Note: the PDK is modified. The flow below ran on ASAP7 with modified .lib files, in which the cells' delays, pin capacitances and power were randomly rescaled. The results are therefore not those of the original ASAP7. The other PDK files (.lef, .gds, wire RC) are unchanged.

$ cat src/rtl/game_controller_pkg.sv
// Shared state codes and command bundle for the memory-game control unit.
package game_controller_pkg;

  typedef enum logic [3:0] {
    S_INIT   = 4'd0,
    S_SETUP  = 4'd1,
    S_PREP   = 4'd2,
    S_SEQ    = 4'd3,
    S_PLAY   = 4'd4,
    S_CHECK  = 4'd5,
    S_NEXT   = 4'd6,
    S_RESULT = 4'd7
  } state_e;

  typedef struct packed {
    logic r1;
    logic r2;
    logic e1;
    logic e2;
    logic e3;
    logic e4;
    logic sel;
  } cmd_t;

  localparam cmd_t CMD_IDLE = '0;

endpackage

$ cat src/rtl/game_controller_if.sv
// Status flags from the datapath and command strobes back to it.
interface game_controller_if;
  logic       enter;
  logic       end_fpga;
  logic       end_user;
  logic       end_time;
  logic       win;
  logic       match;
  logic       r1;
  logic       r2;
  logic       e1;
  logic       e2;
  logic       e3;
  logic       e4;
  logic       sel;
  logic [3:0] state;

  modport master (
    output enter, end_fpga, end_user, end_time, win, match,
    input  r1, r2, e1, e2, e3, e4, sel, state
  );

  modport slave (
    input  enter, end_fpga, end_user, end_time, win, match,
    output r1, r2, e1, e2, e3, e4, sel, state
  );
endinterface

$ cat src/rtl/game_controller_rise_detect.sv
// One-cycle pulse on a rising edge of an already-debounced level.
module game_controller_rise_detect (
  input  logic i_clk,
  input  logic i_rst,
  input  logic i_d,
  output logic o_rise
);
  logic r_q;

  always_ff @(posedge i_clk) begin
    if (i_rst) r_q <= 1'b0;
    else       r_q <= i_d;
  end

  assign o_rise = i_d & ~r_q;
endmodule

$ cat src/rtl/game_controller.sv
// Moore sequencer for the memory game: setup, FPGA playback, user entry, check, result.
//   state  | meaning
//   INIT   | clear setup, round counter and divider
//   SETUP  | load setup register until enter
//   PREP   | clear per-round counters/registers
//   SEQ    | FPGA plays its sequence
//   PLAY   | user entry with time limit
//   CHECK  | compare user vs FPGA sequence
//   NEXT   | advance round counter by one
//   RESULT | show result, wait for enter or timeout
module game_controller #(
  parameter int unsigned RESULT_HOLD = 250_000_000,
  parameter int unsigned HOLD_W      = 28
) (
  input logic              clock_50,
  input logic              reset,
  game_controller_if.slave bus
);
  import game_controller_pkg::*;

  localparam bit                HOLD_EN   = (RESULT_HOLD != 0);
  localparam logic [HOLD_W-1:0] HOLD_LAST = HOLD_W'(HOLD_EN ? RESULT_HOLD - 1 : 0);

  state_e            r_state;
  state_e            w_state_nxt;
  logic [HOLD_W-1:0] r_hold;
  logic              w_enter_p;
  logic              w_hold_done;
  cmd_t              w_cmd;

  game_controller_rise_detect u_rise (
    .i_clk  (clock_50),
    .i_rst  (reset),
    .i_d    (bus.enter),
    .o_rise (w_enter_p)
  );

  always_ff @(posedge clock_50) begin
    if (reset) r_state <= S_INIT;
    else       r_state <= w_state_nxt;
  end

  // Counts cycles spent in RESULT; any other state keeps it parked at zero.
  always_ff @(posedge clock_50) begin
    if (reset || (r_state != S_RESULT)) r_hold <= '0;
    else                                r_hold <= r_hold + HOLD_W'(1);
  end

  assign w_hold_done = HOLD_EN && (r_hold == HOLD_LAST);

  always_comb begin
    w_state_nxt = r_state;
    case (r_state)
      S_INIT:   w_state_nxt = S_SETUP;
      S_SETUP:  if (w_enter_p) w_state_nxt = S_PREP;
      S_PREP:   w_state_nxt = S_SEQ;
      S_SEQ:    if (bus.end_fpga) w_state_nxt = S_PLAY;
      S_PLAY: begin
        // Completion beats timeout when both land in the same cycle.
        if (bus.end_user)      w_state_nxt = S_CHECK;
        else if (bus.end_time) w_state_nxt = S_RESULT;
      end
      S_CHECK:  w_state_nxt = (!bus.match || bus.win) ? S_RESULT : S_NEXT;
      S_NEXT:   w_state_nxt = S_PREP;
      S_RESULT: if (w_enter_p || w_hold_done) w_state_nxt = S_INIT;
      default:  w_state_nxt = S_INIT;
    endcase
  end

  always_comb begin
    w_cmd = CMD_IDLE;
    case (r_state)
      S_INIT: begin
        w_cmd.r1 = 1'b1;
        w_cmd.r2 = 1'b1;
      end
      S_SETUP:  w_cmd.e1  = 1'b1;
      S_PREP:   w_cmd.r2  = 1'b1;
      S_SEQ:    w_cmd.e3  = 1'b1;
      S_PLAY:   w_cmd.e2  = 1'b1;
      S_NEXT:   w_cmd.e4  = 1'b1;
      S_RESULT: w_cmd.sel = 1'b1;
      default:  w_cmd = CMD_IDLE;
    endcase
  end

  assign bus.r1    = w_cmd.r1;
  assign bus.r2    = w_cmd.r2;
  assign bus.e1    = w_cmd.e1;
  assign bus.e2    = w_cmd.e2;
  assign bus.e3    = w_cmd.e3;
  assign bus.e4    = w_cmd.e4;
  assign bus.sel   = w_cmd.sel;
  assign bus.state = r_state;
endmodule

$ cat src/flat_wrapper.sv
// flat-port wrapper written by rule: the top's interface ports become plain ports
module game_controller_flat import game_controller_pkg::*;
#(
  parameter int unsigned RESULT_HOLD = 250_000_000,
  parameter int unsigned HOLD_W      = 28
)
  (clock_50, reset, bus_enter, bus_end_fpga, bus_end_user, bus_end_time, bus_win, bus_match, bus_r1, bus_r2, bus_e1, bus_e2, bus_e3, bus_e4, bus_sel, bus_state);
  game_controller_if bus_i ();
  input logic clock_50;
  input logic reset;
  input wire logic [$bits(bus_i.enter)-1:0] bus_enter;
  input wire logic [$bits(bus_i.end_fpga)-1:0] bus_end_fpga;
  input wire logic [$bits(bus_i.end_user)-1:0] bus_end_user;
  input wire logic [$bits(bus_i.end_time)-1:0] bus_end_time;
  input wire logic [$bits(bus_i.win)-1:0] bus_win;
  input wire logic [$bits(bus_i.match)-1:0] bus_match;
  output wire logic [$bits(bus_i.r1)-1:0] bus_r1;
  output wire logic [$bits(bus_i.r2)-1:0] bus_r2;
  output wire logic [$bits(bus_i.e1)-1:0] bus_e1;
  output wire logic [$bits(bus_i.e2)-1:0] bus_e2;
  output wire logic [$bits(bus_i.e3)-1:0] bus_e3;
  output wire logic [$bits(bus_i.e4)-1:0] bus_e4;
  output wire logic [$bits(bus_i.sel)-1:0] bus_sel;
  output wire logic [$bits(bus_i.state)-1:0] bus_state;
  assign bus_i.enter = bus_enter;
  assign bus_i.end_fpga = bus_end_fpga;
  assign bus_i.end_user = bus_end_user;
  assign bus_i.end_time = bus_end_time;
  assign bus_i.win = bus_win;
  assign bus_i.match = bus_match;
  assign bus_r1 = bus_i.r1;
  assign bus_r2 = bus_i.r2;
  assign bus_e1 = bus_i.e1;
  assign bus_e2 = bus_i.e2;
  assign bus_e3 = bus_i.e3;
  assign bus_e4 = bus_i.e4;
  assign bus_sel = bus_i.sel;
  assign bus_state = bus_i.state;
  game_controller #(.RESULT_HOLD(RESULT_HOLD), .HOLD_W(HOLD_W)) u_core (.clock_50(clock_50), .reset(reset), .bus(bus_i));
endmodule
$ cat config.mk
export PLATFORM = asap7
export DESIGN_NAME = game_controller_flat
export DESIGN_NICKNAME = d
export VERILOG_FILES = /design/src/rtl/game_controller_pkg.sv /design/src/rtl/game_controller_if.sv /design/src/rtl/game_controller_rise_detect.sv /design/src/rtl/game_controller.sv /design/src/flat_wrapper.sv
export SDC_FILE = /design/constraint.sdc
export NUM_CORES = 1
export LEC_CHECK = 0
export BUFFER_PORTS_ARGS = -buffer_cell BUFx2_ASAP7_75t_R
export CAP_MARGIN = 15
export CORE_AREA = 1 1 9 9.2
export CORNER = WC
export CTS_CLUSTER_DIAMETER = 5
export CTS_CLUSTER_SIZE = 14
export DETAILED_ROUTE_END_ITERATION = 16
export DIE_AREA = 0 0 10 10.2
export GPL_TIMING_DRIVEN = 0
export PLACE_DENSITY = 0.51
export REMOVE_ABC_BUFFERS = 1
export SETUP_SLACK_MARGIN = 5.0
export SYNTH_ARGS = -nofsm -noshare
export SYNTH_HDL_FRONTEND = slang
export SYNTH_HIERARCHICAL = 1
export SYNTH_MINIMUM_KEEP_SIZE = 0
export SYNTH_SLANG_ARGS = --single-unit
export WC_NLDM_LIB_FILES = /design/modified/asap7sc7p5t_AO_RVT_SS_nldm_211120.lib /design/modified/asap7sc7p5t_INVBUF_RVT_SS_nldm_220122.lib /design/modified/asap7sc7p5t_OA_RVT_SS_nldm_211120.lib /design/modified/asap7sc7p5t_SIMPLE_RVT_SS_nldm_211120.lib /design/modified/asap7sc7p5t_SEQ_RVT_SS_nldm_220123.lib
$ cat constraint.sdc
# times in ps, capacitances in fF
create_clock -name clock_50 -period 640 [get_ports clock_50]
set_input_delay 96 -clock clock_50 [delete_from_list [all_inputs] [get_ports clock_50]]
set_output_delay 96 -clock clock_50 [all_outputs]
set_load 2 [all_outputs]
$ cat asap7_excerpts/config.mk
# Some lines of asap7/config.mk
# A value set with ?= is a default, which the design's own settings replace.
export DONT_USE_CELLS          = *x1p*_ASAP7* *xp*_ASAP7*
export DONT_USE_CELLS          += SDF* ICG*
export PLACE_DENSITY ?= 0.60
export MIN_ROUTING_LAYER       ?= M2
export MIN_CLK_ROUTING_LAYER   ?= M4
export MAX_ROUTING_LAYER       ?= M7
$ cat asap7_excerpts/tech.lef
# Some lines of asap7/lef/asap7_tech_1x_201209.lef
LAYER M2
  TYPE ROUTING ;
  DIRECTION HORIZONTAL ;
  WIDTH 0.018 ;
  PITCH 0.045 0.036 ;
END M2
LAYER M3
  TYPE ROUTING ;
  DIRECTION VERTICAL ;
  PITCH 0.036 ;
  WIDTH 0.018 ;
END M3
LAYER M4
  TYPE ROUTING ;
  DIRECTION HORIZONTAL ;
  PITCH 0.048 ;
  WIDTH 0.024 ;
END M4
LAYER M5
  TYPE ROUTING ;
  DIRECTION VERTICAL ;
  PITCH 0.048 ;
  WIDTH 0.024 ;
END M5
LAYER M6
  TYPE ROUTING ;
  DIRECTION HORIZONTAL ;
  PITCH 0.064 ;
  WIDTH 0.032 ;
END M6
LAYER M7
  TYPE ROUTING ;
  DIRECTION VERTICAL ;
  PITCH 0.064 ;
  WIDTH 0.032 ;
  TYPE ROUTING ;
  DIRECTION VERTICAL ;
END M7
# Some lines of asap7/lef/asap7sc7p5t_28_R_1x_220121a.lef
SITE asap7sc7p5t
  CLASS CORE ;
  SIZE 0.054 BY 0.270 ;
END asap7sc7p5t
$ cat asap7_excerpts/setRC.tcl
# Some lines of asap7/setRC.tcl
# Resistance in kohm and capacitance in fF, per um of wire. Final timing uses extracted values instead.
set_layer_rc -layer M2 -resistance 4.62311E-02 -capacitance 1.84542E-01
set_layer_rc -layer M3 -resistance 3.63251E-02 -capacitance 1.53955E-01
set_layer_rc -layer M4 -resistance 2.03083E-02 -capacitance 1.89434E-01
set_layer_rc -layer M5 -resistance 1.93005E-02 -capacitance 1.71593E-01
set_layer_rc -layer M6 -resistance 1.18619E-02 -capacitance 1.76146E-01
set_layer_rc -layer M7 -resistance 1.25311E-02 -capacitance 1.47030E-01
set_wire_rc -signal -resistance 3.23151E-02 -capacitance 1.73323E-01
set_wire_rc -clock -resistance 5.13971E-02 -capacitance 1.44549E-01
$ cat asap7_excerpts/modified/cells.lib
/* modified .lib: these are not the original PDK's values */
/* Excerpt of the modified library that the flow read. Cells: for some kinds of gate, the type with
   the most instances after synthesis (run 1). It also covers part of the worst setup path after
   layout (run 1). Some of that path's arcs have their delay table, with only the index points near
   the path's slews and loads. Of an arc's conditions, only those that set its delay on the path are
   kept. Further tables are examples, with their first few index points only. Units and nominal
   conditions, the same in each file, are given once. Other cells, attributes and tables are
   omitted. */
/* /design/modified/asap7sc7p5t_AO_RVT_SS_nldm_211120.lib (modified) */
library (asap7sc7p5t_AO_RVT_SS_nldm_211120) {
  delay_model : table_lookup;
  capacitive_load_unit (1,ff);
  leakage_power_unit : "1pW";
  time_unit : "1ps";
  voltage_unit : "1V";
  nom_voltage : 0.63;
  lu_table_template (delay_template_7x7_x1) {
    variable_1 : input_net_transition;
    variable_2 : total_output_net_capacitance;
  }
  cell (AO21x1_ASAP7_75t_R) {
    area : 0.08748;
    leakage_power () {
      value : 1164.77;
    }
    pin (Y) {
      direction : output;
      function : "(A1 * A2) + (B)";
      timing () {
        related_pin : "A1";
        timing_sense : positive_unate;
        timing_type : combinational;
        cell_rise (delay_template_7x7_x1) {
          index_1 ("5, 10");
          index_2 ("0.72, 1.44");
          values ( \
            "18.3978, 22.3127", \
            "19.3393, 23.2565" \
          );
        }
      }
    }
    pin (A1) {
      direction : input;
      capacitance : 0.658568;
      rise_capacitance : 0.658568;
      fall_capacitance : 0.649037;
    }
    pin (A2) {
      direction : input;
      capacitance : 0.676163;
      rise_capacitance : 0.675858;
      fall_capacitance : 0.676163;
    }
    pin (B) {
      direction : input;
      capacitance : 0.6773;
      rise_capacitance : 0.672436;
      fall_capacitance : 0.6773;
    }
  }
}
/* /design/modified/asap7sc7p5t_INVBUF_RVT_SS_nldm_220122.lib (modified) */
library (asap7sc7p5t_INVBUF_RVT_SS_nldm_211120) {
  lu_table_template (delay_template_7x7_x1) {
    variable_1 : input_net_transition;
    variable_2 : total_output_net_capacitance;
  }
  cell (BUFx2_ASAP7_75t_R) {
    area : 0.0729;
    leakage_power () {
      value : 848.655;
    }
    pin (Y) {
      direction : output;
      function : "A";
      timing () {
        related_pin : "A";
        timing_sense : positive_unate;
        timing_type : combinational;
        cell_rise (delay_template_7x7_x1) {
          index_1 ("5, 10");
          index_2 ("1.44, 2.88");
          values ( \
            "19.2816, 23.4668", \
            "20.7803, 24.9842" \
          );
        }
      }
    }
    pin (A) {
      direction : input;
      capacitance : 0.52676;
      rise_capacitance : 0.52676;
      fall_capacitance : 0.52663;
    }
  }
  cell (INVx1_ASAP7_75t_R) {
    area : 0.04374;
    leakage_power () {
      value : 403.08;
    }
    pin (Y) {
      direction : output;
      function : "!A";
      timing () {
        related_pin : "A";
        timing_sense : negative_unate;
        timing_type : combinational;
        cell_rise (delay_template_7x7_x1) {
          index_1 ("5, 10");
          index_2 ("0.72, 1.44, 2.88");
          values ( \
            "11.029, 16.2319, 26.5054", \
            "12.9931, 18.2319, 28.5171" \
          );
        }
      }
    }
    pin (A) {
      direction : input;
      capacitance : 0.596129;
      rise_capacitance : 0.596129;
      fall_capacitance : 0.595455;
    }
  }
}
/* /design/modified/asap7sc7p5t_OA_RVT_SS_nldm_211120.lib (modified) */
library (asap7sc7p5t_OA_RVT_SS_nldm_211120) {
  lu_table_template (delay_template_7x7_x1) {
    variable_1 : input_net_transition;
    variable_2 : total_output_net_capacitance;
  }
  cell (OAI21x1_ASAP7_75t_R) {
    area : 0.11664;
    leakage_power () {
      value : 973.697;
    }
    pin (Y) {
      direction : output;
      function : "(!A1 * !A2) + (!B)";
      timing () {
        related_pin : "A1";
        timing_sense : negative_unate;
        timing_type : combinational;
        cell_rise (delay_template_7x7_x1) {
          index_1 ("5, 10, 20");
          index_2 ("0.72, 1.44, 2.88");
          values ( \
            "12.2408, 16.0285, 23.4877", \
            "13.3835, 17.1533, 24.666", \
            "15.8342, 19.6134, 27.1399" \
          );
        }
      }
    }
    pin (A1) {
      direction : input;
      capacitance : 1.31615;
      rise_capacitance : 1.31615;
      fall_capacitance : 1.30365;
    }
    pin (A2) {
      direction : input;
      capacitance : 1.11919;
      rise_capacitance : 1.11919;
      fall_capacitance : 1.1168;
    }
    pin (B) {
      direction : input;
      capacitance : 1.49448;
      rise_capacitance : 1.4933;
      fall_capacitance : 1.49448;
    }
  }
}
/* /design/modified/asap7sc7p5t_SIMPLE_RVT_SS_nldm_211120.lib (modified) */
library (asap7sc7p5t_SIMPLE_RVT_SS_nldm_211120) {
  lu_table_template (delay_template_7x7_x1) {
    variable_1 : input_net_transition;
    variable_2 : total_output_net_capacitance;
  }
  power_lut_template (power_template_7x7_x1) {
    variable_1 : input_transition_time;
    variable_2 : total_output_net_capacitance;
  }
  cell (AND2x2_ASAP7_75t_R) {
    area : 0.08748;
    pin (Y) {
      direction : output;
      function : "(A * B)";
      timing () {
        related_pin : "B";
        timing_sense : positive_unate;
        timing_type : combinational;
        cell_rise (delay_template_7x7_x1) {
          index_1 ("5, 10, 20");
          index_2 ("1.44, 2.88, 5.76");
          values ( \
            "19.598, 23.577, 30.5857", \
            "20.7495, 24.727, 31.7131", \
            "23.0037, 26.9702, 33.9808" \
          );
        }
      }
    }
    pin (A) {
      direction : input;
      capacitance : 0.451971;
      rise_capacitance : 0.451971;
      fall_capacitance : 0.441526;
    }
    pin (B) {
      direction : input;
      capacitance : 0.495292;
      rise_capacitance : 0.494787;
      fall_capacitance : 0.495292;
    }
  }
  cell (AND3x1_ASAP7_75t_R) {
    area : 0.08748;
    leakage_power () {
      value : 768.978;
    }
    pin (Y) {
      direction : output;
      function : "(A * B * C)";
      internal_power () {
        related_pin : "C";
        rise_power (power_template_7x7_x1) {
          index_1 ("5, 10");
          index_2 ("0.72, 1.44, 2.88");
          values ( \
            "0.0831941, 0.0862857, 0.0894645", \
            "0.0812087, 0.0842315, 0.0874071" \
          );
        }
      }
    }
    pin (A) {
      direction : input;
      capacitance : 0.554155;
      rise_capacitance : 0.552516;
      fall_capacitance : 0.554155;
    }
    pin (B) {
      direction : input;
      capacitance : 0.516244;
      rise_capacitance : 0.516244;
      fall_capacitance : 0.507004;
    }
    pin (C) {
      direction : input;
      capacitance : 0.515446;
      rise_capacitance : 0.515446;
      fall_capacitance : 0.50442;
    }
  }
  cell (NAND2x1_ASAP7_75t_R) {
    area : 0.08748;
    leakage_power () {
      value : 958.706;
    }
    pin (Y) {
      direction : output;
      function : "(!A) + (!B)";
      timing () {
        related_pin : "A";
        timing_sense : negative_unate;
        timing_type : combinational;
        cell_rise (delay_template_7x7_x1) {
          index_1 ("5, 10, 20");
          index_2 ("0.72, 1.44");
          values ( \
            "15.3981, 20.2807", \
            "17.0895, 22.0139", \
            "20.7286, 25.6232" \
          );
        }
      }
      internal_power () {
        related_pin : "B";
        rise_power (power_template_7x7_x1) {
          index_1 ("5, 10");
          index_2 ("0.72, 1.44, 2.88");
          values ( \
            "0.105287, 0.10858, 0.110976", \
            "0.100963, 0.105087, 0.107943" \
          );
        }
      }
    }
    pin (A) {
      direction : input;
      capacitance : 0.887903;
      rise_capacitance : 0.887903;
      fall_capacitance : 0.856723;
    }
    pin (B) {
      direction : input;
      capacitance : 0.887466;
      rise_capacitance : 0.887378;
      fall_capacitance : 0.887466;
    }
  }
  cell (NOR2x1_ASAP7_75t_R) {
    area : 0.08748;
    leakage_power () {
      value : 1109.07;
    }
    pin (Y) {
      direction : output;
      function : "(!A * !B)";
      timing () {
        related_pin : "A";
        timing_sense : negative_unate;
        timing_type : combinational;
        cell_rise (delay_template_7x7_x1) {
          index_1 ("5, 10");
          index_2 ("0.72, 1.44, 2.88");
          values ( \
            "13.9447, 18.5948, 27.7935", \
            "15.5768, 20.2614, 29.4979" \
          );
        }
      }
    }
    pin (A) {
      direction : input;
      capacitance : 1.23167;
      rise_capacitance : 1.19615;
      fall_capacitance : 1.23167;
    }
    pin (B) {
      direction : input;
      capacitance : 1.25191;
      rise_capacitance : 1.25191;
      fall_capacitance : 1.24965;
    }
  }
  cell (OR3x1_ASAP7_75t_R) {
    area : 0.08748;
    leakage_power () {
      value : 901.305;
    }
    pin (Y) {
      direction : output;
      function : "(A) + (B) + (C)";
      timing () {
        related_pin : "C";
        timing_sense : positive_unate;
        timing_type : combinational;
        cell_fall (delay_template_7x7_x1) {
          index_1 ("40, 80");
          index_2 ("1.44, 2.88, 5.76");
          values ( \
            "62.133, 72.2103, 89.5915", \
            "68.9827, 79.3052, 96.8541" \
          );
        }
      }
    }
    pin (A) {
      direction : input;
      capacitance : 0.58213;
      rise_capacitance : 0.58213;
      fall_capacitance : 0.581345;
    }
    pin (B) {
      direction : input;
      capacitance : 0.541557;
      rise_capacitance : 0.534568;
      fall_capacitance : 0.541557;
    }
    pin (C) {
      direction : input;
      capacitance : 0.542109;
      rise_capacitance : 0.532639;
      fall_capacitance : 0.542109;
    }
  }
  cell (TIELOx1_ASAP7_75t_R) {
    area : 0.04374;
    leakage_power () {
      value : 0.983164;
    }
    pin (L) {
      direction : output;
      function : "0";
    }
  }
  cell (XOR2x2_ASAP7_75t_R) {
    area : 0.16038;
    leakage_power () {
      value : 3028.21;
    }
    pin (Y) {
      direction : output;
      function : "(A * !B) + (!A * B)";
      timing () {
        related_pin : "B";
        timing_sense : negative_unate;
        timing_type : combinational;
        when : "A";
        cell_rise (delay_template_7x7_x1) {
          index_1 ("20, 40");
          index_2 ("1.44, 2.88, 5.76");
          values ( \
            "61.8184, 68.7588, 80.7064", \
            "69.5226, 76.4439, 88.4115" \
          );
        }
      }
    }
    pin (A) {
      direction : input;
      capacitance : 1.16921;
      rise_capacitance : 1.08124;
      fall_capacitance : 1.16921;
    }
    pin (B) {
      direction : input;
      capacitance : 1.2436;
      rise_capacitance : 1.2436;
      fall_capacitance : 1.23255;
    }
  }
}
/* /design/modified/asap7sc7p5t_SEQ_RVT_SS_nldm_220123.lib (modified) */
library (asap7sc7p5t_SEQ_RVT_SS_nldm_220123) {
  lu_table_template (delay_template_7x7) {
    variable_1 : input_net_transition;
    variable_2 : total_output_net_capacitance;
  }
  power_lut_template (passive_power_template_7x1) {
    variable_1 : input_transition_time;
  }
  cell (DFFHQNx1_ASAP7_75t_R) {
    area : 0.2916;
    leakage_power () {
      value : 1574.12;
    }
    pin (QN) {
      direction : output;
      function : "IQN";
      timing () {
        related_pin : "CLK";
        timing_sense : non_unate;
        timing_type : rising_edge;
        cell_fall (delay_template_7x7) {
          index_1 ("40, 80, 160");
          index_2 ("2.88, 5.76, 11.52");
          values ( \
            "67.7101, 80.287, 100.876", \
            "74.7226, 87.2982, 107.894", \
            "84.5691, 97.1454, 117.764" \
          );
        }
      }
    }
    pin (CLK) {
      direction : input;
      capacitance : 0.46897;
      rise_capacitance : 0.468895;
      fall_capacitance : 0.46897;
      internal_power () {
        when : "(!D * !QN)";
        fall_power (passive_power_template_7x1) {
          index_1 ("5, 10, 20");
          values ( \
            "0.406172, 0.404279, 0.400592" \
          );
        }
      }
    }
    pin (D) {
      direction : input;
      capacitance : 0.550962;
      rise_capacitance : 0.550962;
      fall_capacitance : 0.54459;
    }
    ff (IQN,IQNN) {
      clocked_on : "CLK";
      next_state : "!D";
    }
  }
}
# results with the modified .lib
Word level (Yosys, flattened, before mapping):

Index checks and enable logic that the tools add are counted.

* add/sub/neg operators: 1
* equal/unequal tests: 13
* multiplexer cells: 14
* bitwise logic cells: 2
* reductions and logical operators: 7

Operators with widths (count)
* $pmux W4 S8: 1
* $add A28 B1 Y28 const B: 1
* $eq A28 B28 Y1 const B: 1
* $mux W4: 5
* $eq A4 B3 Y1 const B: 4
* $eq A4 B2 Y1 const B: 2
* $mux W1: 8
* $eq A4 B1 Y1 const B: 1
* $logic_not A4 Y1: 1
* $ne A2 B1 Y1 const B: 2
* $ne A4 B3 Y1 const B: 1
* $reduce_and A4 Y1: 1
* $logic_or A1 B1 Y1: 3
* $ne A3 B3 Y1 const B: 1
* $ne A2 B2 Y1 const B: 1
* $reduce_or A2 Y1: 1
* $and A1 B1 Y1: 1
* $logic_not A1 Y1: 1
* $not A1 Y1: 1

* register bits after elaboration: 33
* input port bits: 8
* output and inout port bits: 11
* logic and storage cells: 40

Logic depth before layout (Yosys ltp):

Gate-level depths: netlist (run 1).

* depth in word-level cells: 5
* depth in mapped cells: 7
* mapped depth without buffers: 6

By module:

The synthesis (run 1) kept the hierarchy.

Modules (own cells, without submodules)
* game_controller: times used 1, cells each 160, area each 21.199 um^2, seq. area each 9.040 um^2
* game_controller_rise_detect: times used 1, cells each 4, area each 0.583 um^2, seq. area each 0.292 um^2

Worst setup path after synthesis (run 1):

No wires, ideal clock.

* kind: register to register
* from: register u_core.r_hold[1]
* to: register u_core.r_hold[27]
* setup time: 17.9 ps
* data arrival time: 496.4 ps
* required time: 622.1 ps
* setup slack: 125.7 ps
* stages on the path, launching flop included: 7
* path buffers: 0
* clock period less this slack: 514.3 ps
* path through: DFFHQNx1 > OR5x1 > OR3x2 > OR4x1 > OR3x1 > XOR2x2 > AND2x2

* longest elaborated chain between the ends: 1

RTL lines
* start, declared: RTL line game_controller.sv:26 `logic [HOLD_W-1:0] r_hold;`
* start signal, assigned: RTL line game_controller.sv:46 `else r_hold <= r_hold + HOLD_W'(1);`
* $add A28 B1 Y28: RTL line game_controller.sv:46

Every way passes these cells.
A chain may end at the register's enable or synchronous reset.

Worst setup path in the final report (run 1):

* from: register u_core.r_hold[0]
* to: register u_core.r_hold[27]

The elaborated chain is that of the path after synthesis.

Use of the excerpt's cells after synthesis (run 1):

Instances and area
* DFFHQNx1: count 32, total area 9.331 um^2
* AND3x1: count 23, total area 2.012 um^2
* NAND2x1: count 15, total area 1.312 um^2
* AND2x2: count 13, total area 1.137 um^2
* OR3x1: count 11, total area 0.962 um^2
* INVx1: count 10, total area 0.437 um^2
* OAI21x1: count 9, total area 1.050 um^2
* XOR2x2: count 8, total area 1.283 um^2
* BUFx2: count 8, total area 0.583 um^2
* AO21x1: count 3, total area 0.262 um^2
* NOR2x1: count 2, total area 0.175 um^2
* TIELOx1: count 1, total area 0.044 um^2
* types not in the excerpt (10): count 29, total area 3.193 um^2
* all cells: count 164, total area 21.783 um^2

Slew, load and delay along the final worst setup path (run 1):

With extracted wires. A load is pins plus wire; the timer also models wire resistance, so a delay can differ from the table's value at that load.

* kind: register to register
* launch clock arrival: 60.9 ps

Arc by arc
* DFFHQNx1: timing arc CLK -> QN, edge in and out rise -> fall, wire delay to the input 0.0 ps, slew at the input 43.6 ps, load 4.53 fF, cell delay 75.4 ps, arrival at the output 136.3 ps
* OR5x1: timing arc A -> Y, edge in and out fall -> fall, wire delay to the input 0.3 ps, slew at the input 48.7 ps, load 4.55 fF, cell delay 107.1 ps, arrival at the output 243.7 ps
* OR3x2: timing arc A -> Y, edge in and out fall -> fall, wire delay to the input 0.6 ps, slew at the input 76.8 ps, load 6.45 fF, cell delay 98.4 ps, arrival at the output 342.7 ps
* OR4x1: timing arc B -> Y, edge in and out fall -> fall, wire delay to the input 0.5 ps, slew at the input 56.4 ps, load 3.89 fF, cell delay 95.8 ps, arrival at the output 439.0 ps
* OR3x1: timing arc C -> Y, edge in and out fall -> fall, wire delay to the input 0.7 ps, slew at the input 63.3 ps, load 1.89 fF, cell delay 69.3 ps, arrival at the output 509.0 ps
* XOR2x2: timing arc B -> Y, edge in and out fall -> rise, wire delay to the input 0.1 ps, slew at the input 35.6 ps, load 0.55 fF, cell delay 63.5 ps, arrival at the output 572.6 ps
* AND2x2: timing arc B -> Y, edge in and out rise -> rise, wire delay to the input 0.0 ps, slew at the input 16.1 ps, load 0.62 fF, cell delay 19.9 ps, arrival at the output 592.5 ps

* data arrival time: 592.6 ps
* required time: 685.1 ps
* setup slack: 92.5 ps

# results with the modified .lib
==> results.yml, run 1 <==
cts:
  clockRootBuffer: "BUFx2"
  cts_sinks: 32
  clk_latency_ps: 61
  holdBufCountCts: 0
  tritoncts: "done"
  cts_max_path_buffers: 2
  numCtsBuffers: 5
  htreeDepth: 2
  postCtsSetupBuffers: 0
  ctsResizeCount: 0
  cts.clk_slew.worst_paths_ps: 44
layout:
  fin_nets: 188
  design_area_sq_um: 25.3
  antennaDiodeCount: 0
  syn2layout_area_growth_pct: 16.0
  final_cell_mix: "DFFHQNx1 (32), AND3x1 (23), BUFx2 (22)"
  final_common_cell: "DFFHQNx1"
  utilization_pct: 39.3
  layout-drive-gt1-share_pct: 33.1
pwr:
  p_leak_uw: 0.187
  powerDensity_nw_per_um2: 3550
  ir_drop_mv: 0.834
setup_path:
  slowest_stage: "OR5x1"
  cp-start-kind: "register"
  required_ps: 685
  critPathLaunch: "u_core/r_hold[0]"
  cpPeakStageDelay_ps: 107
  crit_chain: "OR5x1 -> OR3x2 -> OR4x1 -> OR3x1 -> XOR2x2 -> AND2x2"
  crit_type: "reg -> reg"
  end_kind: "register"
  worstPathMaxFanout: 9
  arrival_ps: 593
  worstReg2RegStart: "u_core/r_hold[0]"
synth:
  ys_types: 22
  ys_warn_count: 34
  synth_area_sq_um: 21.8
  ys_seq_elements: 32
  synth_cells: 164
  yosysSeqAreaShare_pct: 42.8
  syn_avg_cell_area_sq_um: 0.133
sta:
  rsz0062_at_grt: "false"
  finalCriticalPeriod_ps: 547
  finalWorstSetupSlack_ps: 92.5
  finalSetupViolations: 0
  report.final.slew_viol_count: 0
  finClkSkew_ps: 7.19
  slew_headroom_pct: 10.5
  setup_tns_ps: 0
  fmaxAchievable_mhz: 1830
  finalHoldViolCount: 0
  period_share_pct: 85.5
  worstMarginPinSlew_ps: 286
global_routing:
  track_usage_pct: 4.43
  grt-ovfl-total: 0
  grt_pass1_vias: 1350
  grt_start_max_net_pins: 29
  grt_pass1_wl_um: 572
run:
  cap_violations: 0
drt:
  wirelength_um: 341
  first_pass_iters: 4
  drt_iter0_drc: 18
  postRouteAntennaNets: 0
  wl_m2_um: 150
  m3_length_um: 158
  vias_per_cell: 5.83
  vias: 1404
  wl_m4_um: 21
  drc_errors: 0
  wire_per_inst_um: 1.41
floorplanning:
  dieHeight_um: 10.2
  ioPinCount: 19
  coreArea_sq_um: 64.3
  start_util_pct: 33.9
  die_w_um: 10
  rows: 30
  die-area_sq_um: 102
worst_hold_path:
  holdCritPathClass: "in -> reg"
  hold_start: "bus_enter"
status:
  run_status: "complete, no violations"
placed_design:
  gp_congestion: 0.508
  dp_slack_ps: 97.7
  port_buffers: 17
  hpwl_um: 260
  placed_area_sq_um: 24.2
[where the power goes]
group,total (uW),switching (uW),internal [uW]
Sequential,43.6,1.19,42.3
Combinational,7.86,4.16,3.56
Clock,38.3,17.2,21.1
Total,89.7,22.5,67.0
[through the flow]
step                power (uW)  hold WS (ps)  instances
finish                    89.7          57.8        241
global route              92.4          51.4        241
CTS                       90.3          55.1        241
detailed placement        53.2          69.4        233
global placement          53.1          68.1        233
floorplan                 50.6          66.1        156
[final timing paths]
kind         slack, ps                 to  depth (start not counted)
min                 58  u_core/u_rise/r_q                          2
min reg2reg         68   u_core/r_hold[4]                          2
max                 93  u_core/r_hold[27]                          6
max reg2reg         93  u_core/r_hold[27]                          6
[synthesized netlist by cell type]
library cell | number | area share, %
AND2x2 | 13 | 5.2
OA221x2 | 1 | 1.1
INVx1 | 10 | 2.0
BUFx2 | 8 | 2.7
XOR2x2 | 8 | 5.9
DFFHQNx1 | 32 | 43
OR5x1 | 7 | 3.7
TIELOx1 | 1 | 0.20
NAND2x1 | 15 | 6.0
OR3x2 | 1 | 0.47
OR3x1 | 11 | 4.4
AOI21x1 | 1 | 0.54
OA211x2 | 3 | 1.6
OR2x2 | 7 | 2.8
NOR2x1 | 2 | 0.80
OAI21x1 | 9 | 4.8
AO21x1 | 3 | 1.2
AND3x1 | 23 | 9.2
INVx2 | 1 | 0.27
AND2x4 | 1 | 0.67
AOI22x1 | 1 | 0.67
OR4x1 | 6 | 2.8
[critical path, delay by kind of cell (launching register included)]
kind                      cells  cell delay, ps
DFF                           1              75
xor gates and xnor gates      1              64
and+or+nand+nor               5             390
[state kept, by name, indices dropped and copies added, names as in the netlist]
signal,flops
u_core/u_rise/r_q,1
u_core/bus.state,3
u_core/r_hold,28
[kinds of logic after synthesis]
group	synth area share (%)
AO/OA/AOI/OAI	9.91
AND/OR/NAND/NOR	36.2
other	0.201
XOR/XNOR	5.89
buffers and inverters	4.95
flip-flops	42.8
[metal layers]
metal	share of wire (%)	vias to the layer above	GRT usage, %
M5	3.2	0	1.59
M3	46	47	8.64
M6	0	0	0
M2	44	745	9.17
M1	-	594	-
M4	6.2	18	2.24
M7	0	-	0
[layout make-up]
class | count | area [sq um]
tie | 1 | 0.0437
inverter | 11 | 0.496
clock buffer | 7 | 1.01
clock inverter | 1 | 0.0729
sequential | 32 | 9.33
timing repair buffer | 17 | 1.24
tap | 60 | 1.75
multi-input combinational | 112 | 11.3
fill | 309 | 39.0
Power figures use the tool's default switching activity.
==> inputs of run 2 (changes only) <==
ABC_AREA = 1   (was default)
CORE_AREA = 1 1 9.7 9.9   (was 1 1 9 9.2)
DIE_AREA = 0 0 10.7 10.9   (was 0 0 10 10.2)
PLACE_DENSITY = 0.5   (was 0.51)
# results with the modified .lib
==> results.yml, run 2 <==
synth:
  synthArstFlopShare_pct: 0
  synth_area_sq_um: 25.7
  synth_top_area_share_pct: 36.3
  ys_seq_elements: 32
  yosysMostFrequentCell: "INVx1"
  synth_cells: 224
  ys_types: 25
  ys_warn_count: 34
  synth_ff_type: "DFFHQNx1"
  synthTopCellsByCount: "INVx1 (34), AND3x1 (32), DFFHQNx1 (32), AND2x2 (24), NOR2x1 (20)"
  yosysSeqAreaShare_pct: 36.3
  synth_top_cell_by_area: "DFFHQNx1"
  synthTopCellsByArea: "DFFHQNx1 (36%), AND3x1 (11%), AND2x2 (8.2%)"
  syn_avg_cell_area_sq_um: 0.115
layout:
  top_register: "u_core/r_hold"
  design_area_sq_um: 28.5
  layout-drive-gt1-share_pct: 29.8
  final_cell_mix: "INVx1 (34), AND3x1 (32), DFFHQNx1 (32)"
  fin_nets: 246
  antennaDiodeCount: 0
  utilization_pct: 38.2
  largest_register_ffs: 28
  final_common_cell: "INVx1"
  syn2layout_area_growth_pct: 10.8
pwr:
  comb_power_share_pct: 15.4
  clkPwrFrac_pct: 30.6
  ir_drop_mv: 0.691
  p_leak_uw: 0.202
  powerDensity_nw_per_um2: 2890
  p_sw_uw: 24.7
  swShare_pct: 29.9
  intPower_uw: 57.6
  power.total_uw: 82.5
  power_frac_seq_pct: 54.0
setup_path:
  worstPathMaxFanout: 16
  path_delay_family: "buffers and inverters"
  cp-start-kind: "register"
  cp.buffers_inverters: 2
  cpPeakStageDelay_ps: 98
  crit_type: "reg -> reg"
  crit_chain: "INVx2 -> AND3x1 -> INVx2 -> AO21x2 -> AOI21x1"
  required_ps: 687
  cp_common_cell: "INVx2"
  cp.depth: 5
  arrival_ps: 419
  end_kind: "register"
  r2r_cells: 5
  slowest_stage: "INVx2"
sta:
  finClkSkew_ps: 5.53
  fmaxAchievable_mhz: 2690
  slew_headroom_pct: 46.5
  setup_tns_ps: 0
  report.final.slew_viol_count: 0
  period_share_pct: 58.0
  rsz0062_at_grt: "false"
  worstMarginPinSlew_ps: 171
  finalHoldViolCount: 0
  finalSetupViolations: 0
  finalCriticalPeriod_ps: 371
cts:
  ctsResizeCount: 0
  cts.clk_slew.worst_paths_ps: 39
  holdBufCountCts: 0
  clk_latency_ps: 59
  postCtsSetupBuffers: 0
  tritoncts: "done"
  htreeDepth: 2
  clockRootBuffer: "BUFx2"
  cts_max_path_buffers: 2
  numCtsBuffers: 5
  cts_sinks: 32
global_routing:
  track_usage_pct: 4.57
  grt_start_max_net_pins: 17
  grt_pass1_wl_um: 697
  grt-ovfl-total: 0
  grt_pass1_vias: 1666
drt:
  wirelength_um: 411
  first_pass_iters: 2
  vias: 1662
  vias_per_cell: 5.50
  drt_iter0_drc: 25
  postRouteAntennaNets: 0
  drc_errors: 0
  wire_per_inst_um: 1.36
placed_design:
  hpwl_um: 314
  port_buffers: 17
  placed_area_sq_um: 27.9
  gp_congestion: 0.512
floorplanning:
  start_util_pct: 34.5
  coreArea_sq_um: 74.6
  die_w_um: 10.7
  die-area_sq_um: 117
  ioPinCount: 19
  rows: 32
  dieHeight_um: 10.9
run:
  cap_violations: 0
status:
  run_status: "complete, no violations"
worst_hold_path:
  holdCritPathClass: "reg -> reg"
  hold_depth: 1
run 2: cell types whose count changed in the layout (fill, tap and decap cells not counted), sizes merged, moves of 10 or more:
cell and delta:
INV +28, NOR2 +19, AO21 +16, AOI21 +13, AND2 +12, OR3 -12
AND3 +11, OA21 +10
run 2: cell families (layout without fill, tap and decap cells):
| family | count (synthesis) | in the layout | synth area share (%) |
|---|---|---|---|
| buffers and inverters | 50 | 64 | 10.8 |
| other | 1 | 1 | 0.170 |
| flip-flops | 32 | 32 | 36.3 |
| AO/OA/AOI/OAI | 45 | 45 | 17.8 |
| AND/OR/NAND/NOR | 96 | 96 | 35.0 |
run 2: power by group through the flow:
stage / Sequential (uW) / Combinational, uW / Clock [uW]
final: 44.5 / 12.7 / 25.2
after global routing: 44.6 / 13.4 / 27.1
after CTS: 44.5 / 12.8 / 25.7
after detailed placement: 46.2 / 12.8 / 0
after global placement: 46.3 / 12.8 / 0
after floorplan: 46.0 / 9.31 / 0
run 2: area by class of cell:
type | instances | area (sq um)
sequential | 32 | 9.33
inverter | 40 | 1.84
timing repair buffer | 17 | 1.24
tap | 64 | 1.87
multi-input combinational | 141 | 13.6
clock buffer | 7 | 0.598
tie | 1 | 0.0437
fill | 403 | 46.2
run 2: path summary, 6_finish.rpt:
check / start / endpoint / slack (ps)
worst max-delay path: u_core/bus.state[2] / u_core/r_hold[24] / 269
worst min-delay path: u_core/r_hold[6] / u_core/r_hold[6] / 55
worst max register to register: u_core/bus.state[2] / u_core/r_hold[24] / 269
worst min register to register: u_core/r_hold[6] / u_core/r_hold[6] / 55
run 2: routing by layer:
metal	vias to the layer above	GRT usage, %	routed length (um)
M1	738	-	-
M2	875	10.8	193
M3	42	8.42	184
M4	7	1.81	26
M5	0	1.38	7
M6	0	0	0
M7	-	0	0
run 2: metrics by stage:
step           hold WS, ps  setup slack, ps  instances
2_1_floorplan         53.2              310        214
3_3_place_gp          55.2              221        295
3_5_place_dp          55.2              226        295
4_1_cts               54.6              260        302
5_1_grt               55.4              243        302
6_report              54.7              269        302
==> inputs of run 3 (changes only) <==
clock period = 370 ps   (was 640 ps; I/O delays follow)
# results with the modified .lib
==> results.yml, run 3 (synthesized netlist as in run 2, its figures left out) <==
setup_path:
  required_ps: 415
  worstPathMaxFanout: 16
  cp-start-kind: "register"
  r2r_cells: 5
  crit_type: "reg -> reg"
  end_kind: "register"
  arrival_ps: 391
cts:
  cts_max_path_buffers: 2
  htreeDepth: 2
  cts.clk_slew.worst_paths_ps: 36
  numCtsBuffers: 5
  clockRootBuffer: "BUFx2"
  clk_latency_ps: 59
  tritoncts: "done"
  cts_sinks: 32
  holdBufCountCts: 0
sta:
  setup_tns_ps: 0
  period_share_pct: 93.5
  report.final.slew_viol_count: 0
  finalHoldViolCount: 0
  finalCriticalPeriod_ps: 346
  slew_headroom_pct: 59.2
  finalSetupViolations: 0
  finClkSkew_ps: 5.75
  fmaxAchievable_mhz: 2890
  finalWorstSetupSlack_ps: 24.1
  worstMarginPinSlew_ps: 131
  rsz0062_at_grt: "false"
  fin_hold_ws_ps: 18.0
drt:
  vias_per_cell: 5.55
  vias: 1677
  wirelength_um: 414
  first_pass_iters: 2
  wire_per_inst_um: 1.37
  drt_iter0_drc: 29
  drc_errors: 0
  postRouteAntennaNets: 0
floorplanning:
  start_util_pct: 34.5
  die-area_sq_um: 117
  rows: 32
  coreArea_sq_um: 74.6
  ioPinCount: 19
  die_w_um: 10.7
  dieHeight_um: 10.9
global_routing:
  track_usage_pct: 4.57
  grt_start_max_net_pins: 17
  grtUsagem4_pct: 1.81
  busiest_layer: "M2"
  m3_usage_pct: 8.42
  use_m2_pct: 10.8
  grt_pass1_wl_um: 697
  grt-ovfl-total: 0
  grt_pass1_vias: 1666
pwr:
  ir_drop_mv: 1.05
  powerDensity_nw_per_um2: 4990
  power.total_uw: 142
  p_leak_uw: 0.203
layout:
  final_common_cell: "INVx1"
  syn2layout_area_growth_pct: 10.9
  fin_nets: 246
  layout-drive-gt1-share_pct: 29.8
  antennaDiodeCount: 0
  top_register: "u_core/r_hold"
  largest_register_ffs: 28
  n_fill_cell: 402
  final_cell_mix: "INVx1 (34), AND3x1 (32), DFFHQNx1 (32)"
status:
  run_status: "complete, no violations"
placed_design:
  gp_congestion: 0.512
  port_buffers: 17
  dp_slack_ps: -6.77
  hpwl_um: 314
worst_hold_path:
  holdCritPathClass: "in -> reg"
  hold_depth: 2
run:
  cap_violations: 0
[run 3: through the flow]
| stage | instance area, sq um | utilization, % | cells |
|---|---|---|---|
| global route | 28.5 | 38.2 | 302 |
| finish | 28.5 | 38.2 | 302 |
| global placement | 27.9 | 37.4 | 295 |
| floorplan | 24.8 | - | 214 |
| detailed placement | 27.9 | 37.4 | 295 |
| CTS | 28.5 | 38.2 | 302 |
[run 3: worst max-delay path, cell delays in order, from the launching register on]
cell and delay (ps):
DFFHQNx1 77, INVx2 43, AND3x1 82, INVx5 66
NOR2x1 28, OA21x2 28
[run 3: area by class of cell]
| class | instances | area, sq um | share of cell area, % |
|---|---|---|---|
| multi-input combinational | 141 | 13.6 | 47.6 |
| sequential | 32 | 9.33 | 32.7 |
| inverter | 40 | 1.88 | 6.59 |
| tap | 64 | 1.87 | 6.54 |
| timing repair buffer | 17 | 1.24 | 4.34 |
| clock buffer | 7 | 0.598 | 2.10 |
| tie | 1 | 0.0437 | 0.153 |
[run 3: timing repair]
action                                  4_1_cts  5_1_grt
resized for setup                             1        2
endpoints found under the setup margin       15       15
setup buffers                                 0        0
[run 3: worst paths after layout]
| path | start | end | slack, ps |
|---|---|---|---|
| setup reg to reg | u_core/bus.state[2] | u_core/r_hold[12] | 24 |
| setup / recovery | u_core/bus.state[2] | u_core/r_hold[12] | 24 |
| hold / removal | reset | u_core/bus.state[1] | 18 |
| hold reg to reg | u_core/r_hold[6] | u_core/r_hold[6] | 55 |
[run 3: routing by layer]
metal,vias up,routed length [um]
M1,738,-
M2,887,192
M3,45,188
M4,7,27
M5,0,7
M6,0,0
M7,-,0
[run 3: where the power goes]
part,switching [uW],internal [uW],leakage (uW)
Combinational,12.4,9.34,0.159
Clock,27.4,16.1,0.00382
Sequential,2.80,74.2,0.0406
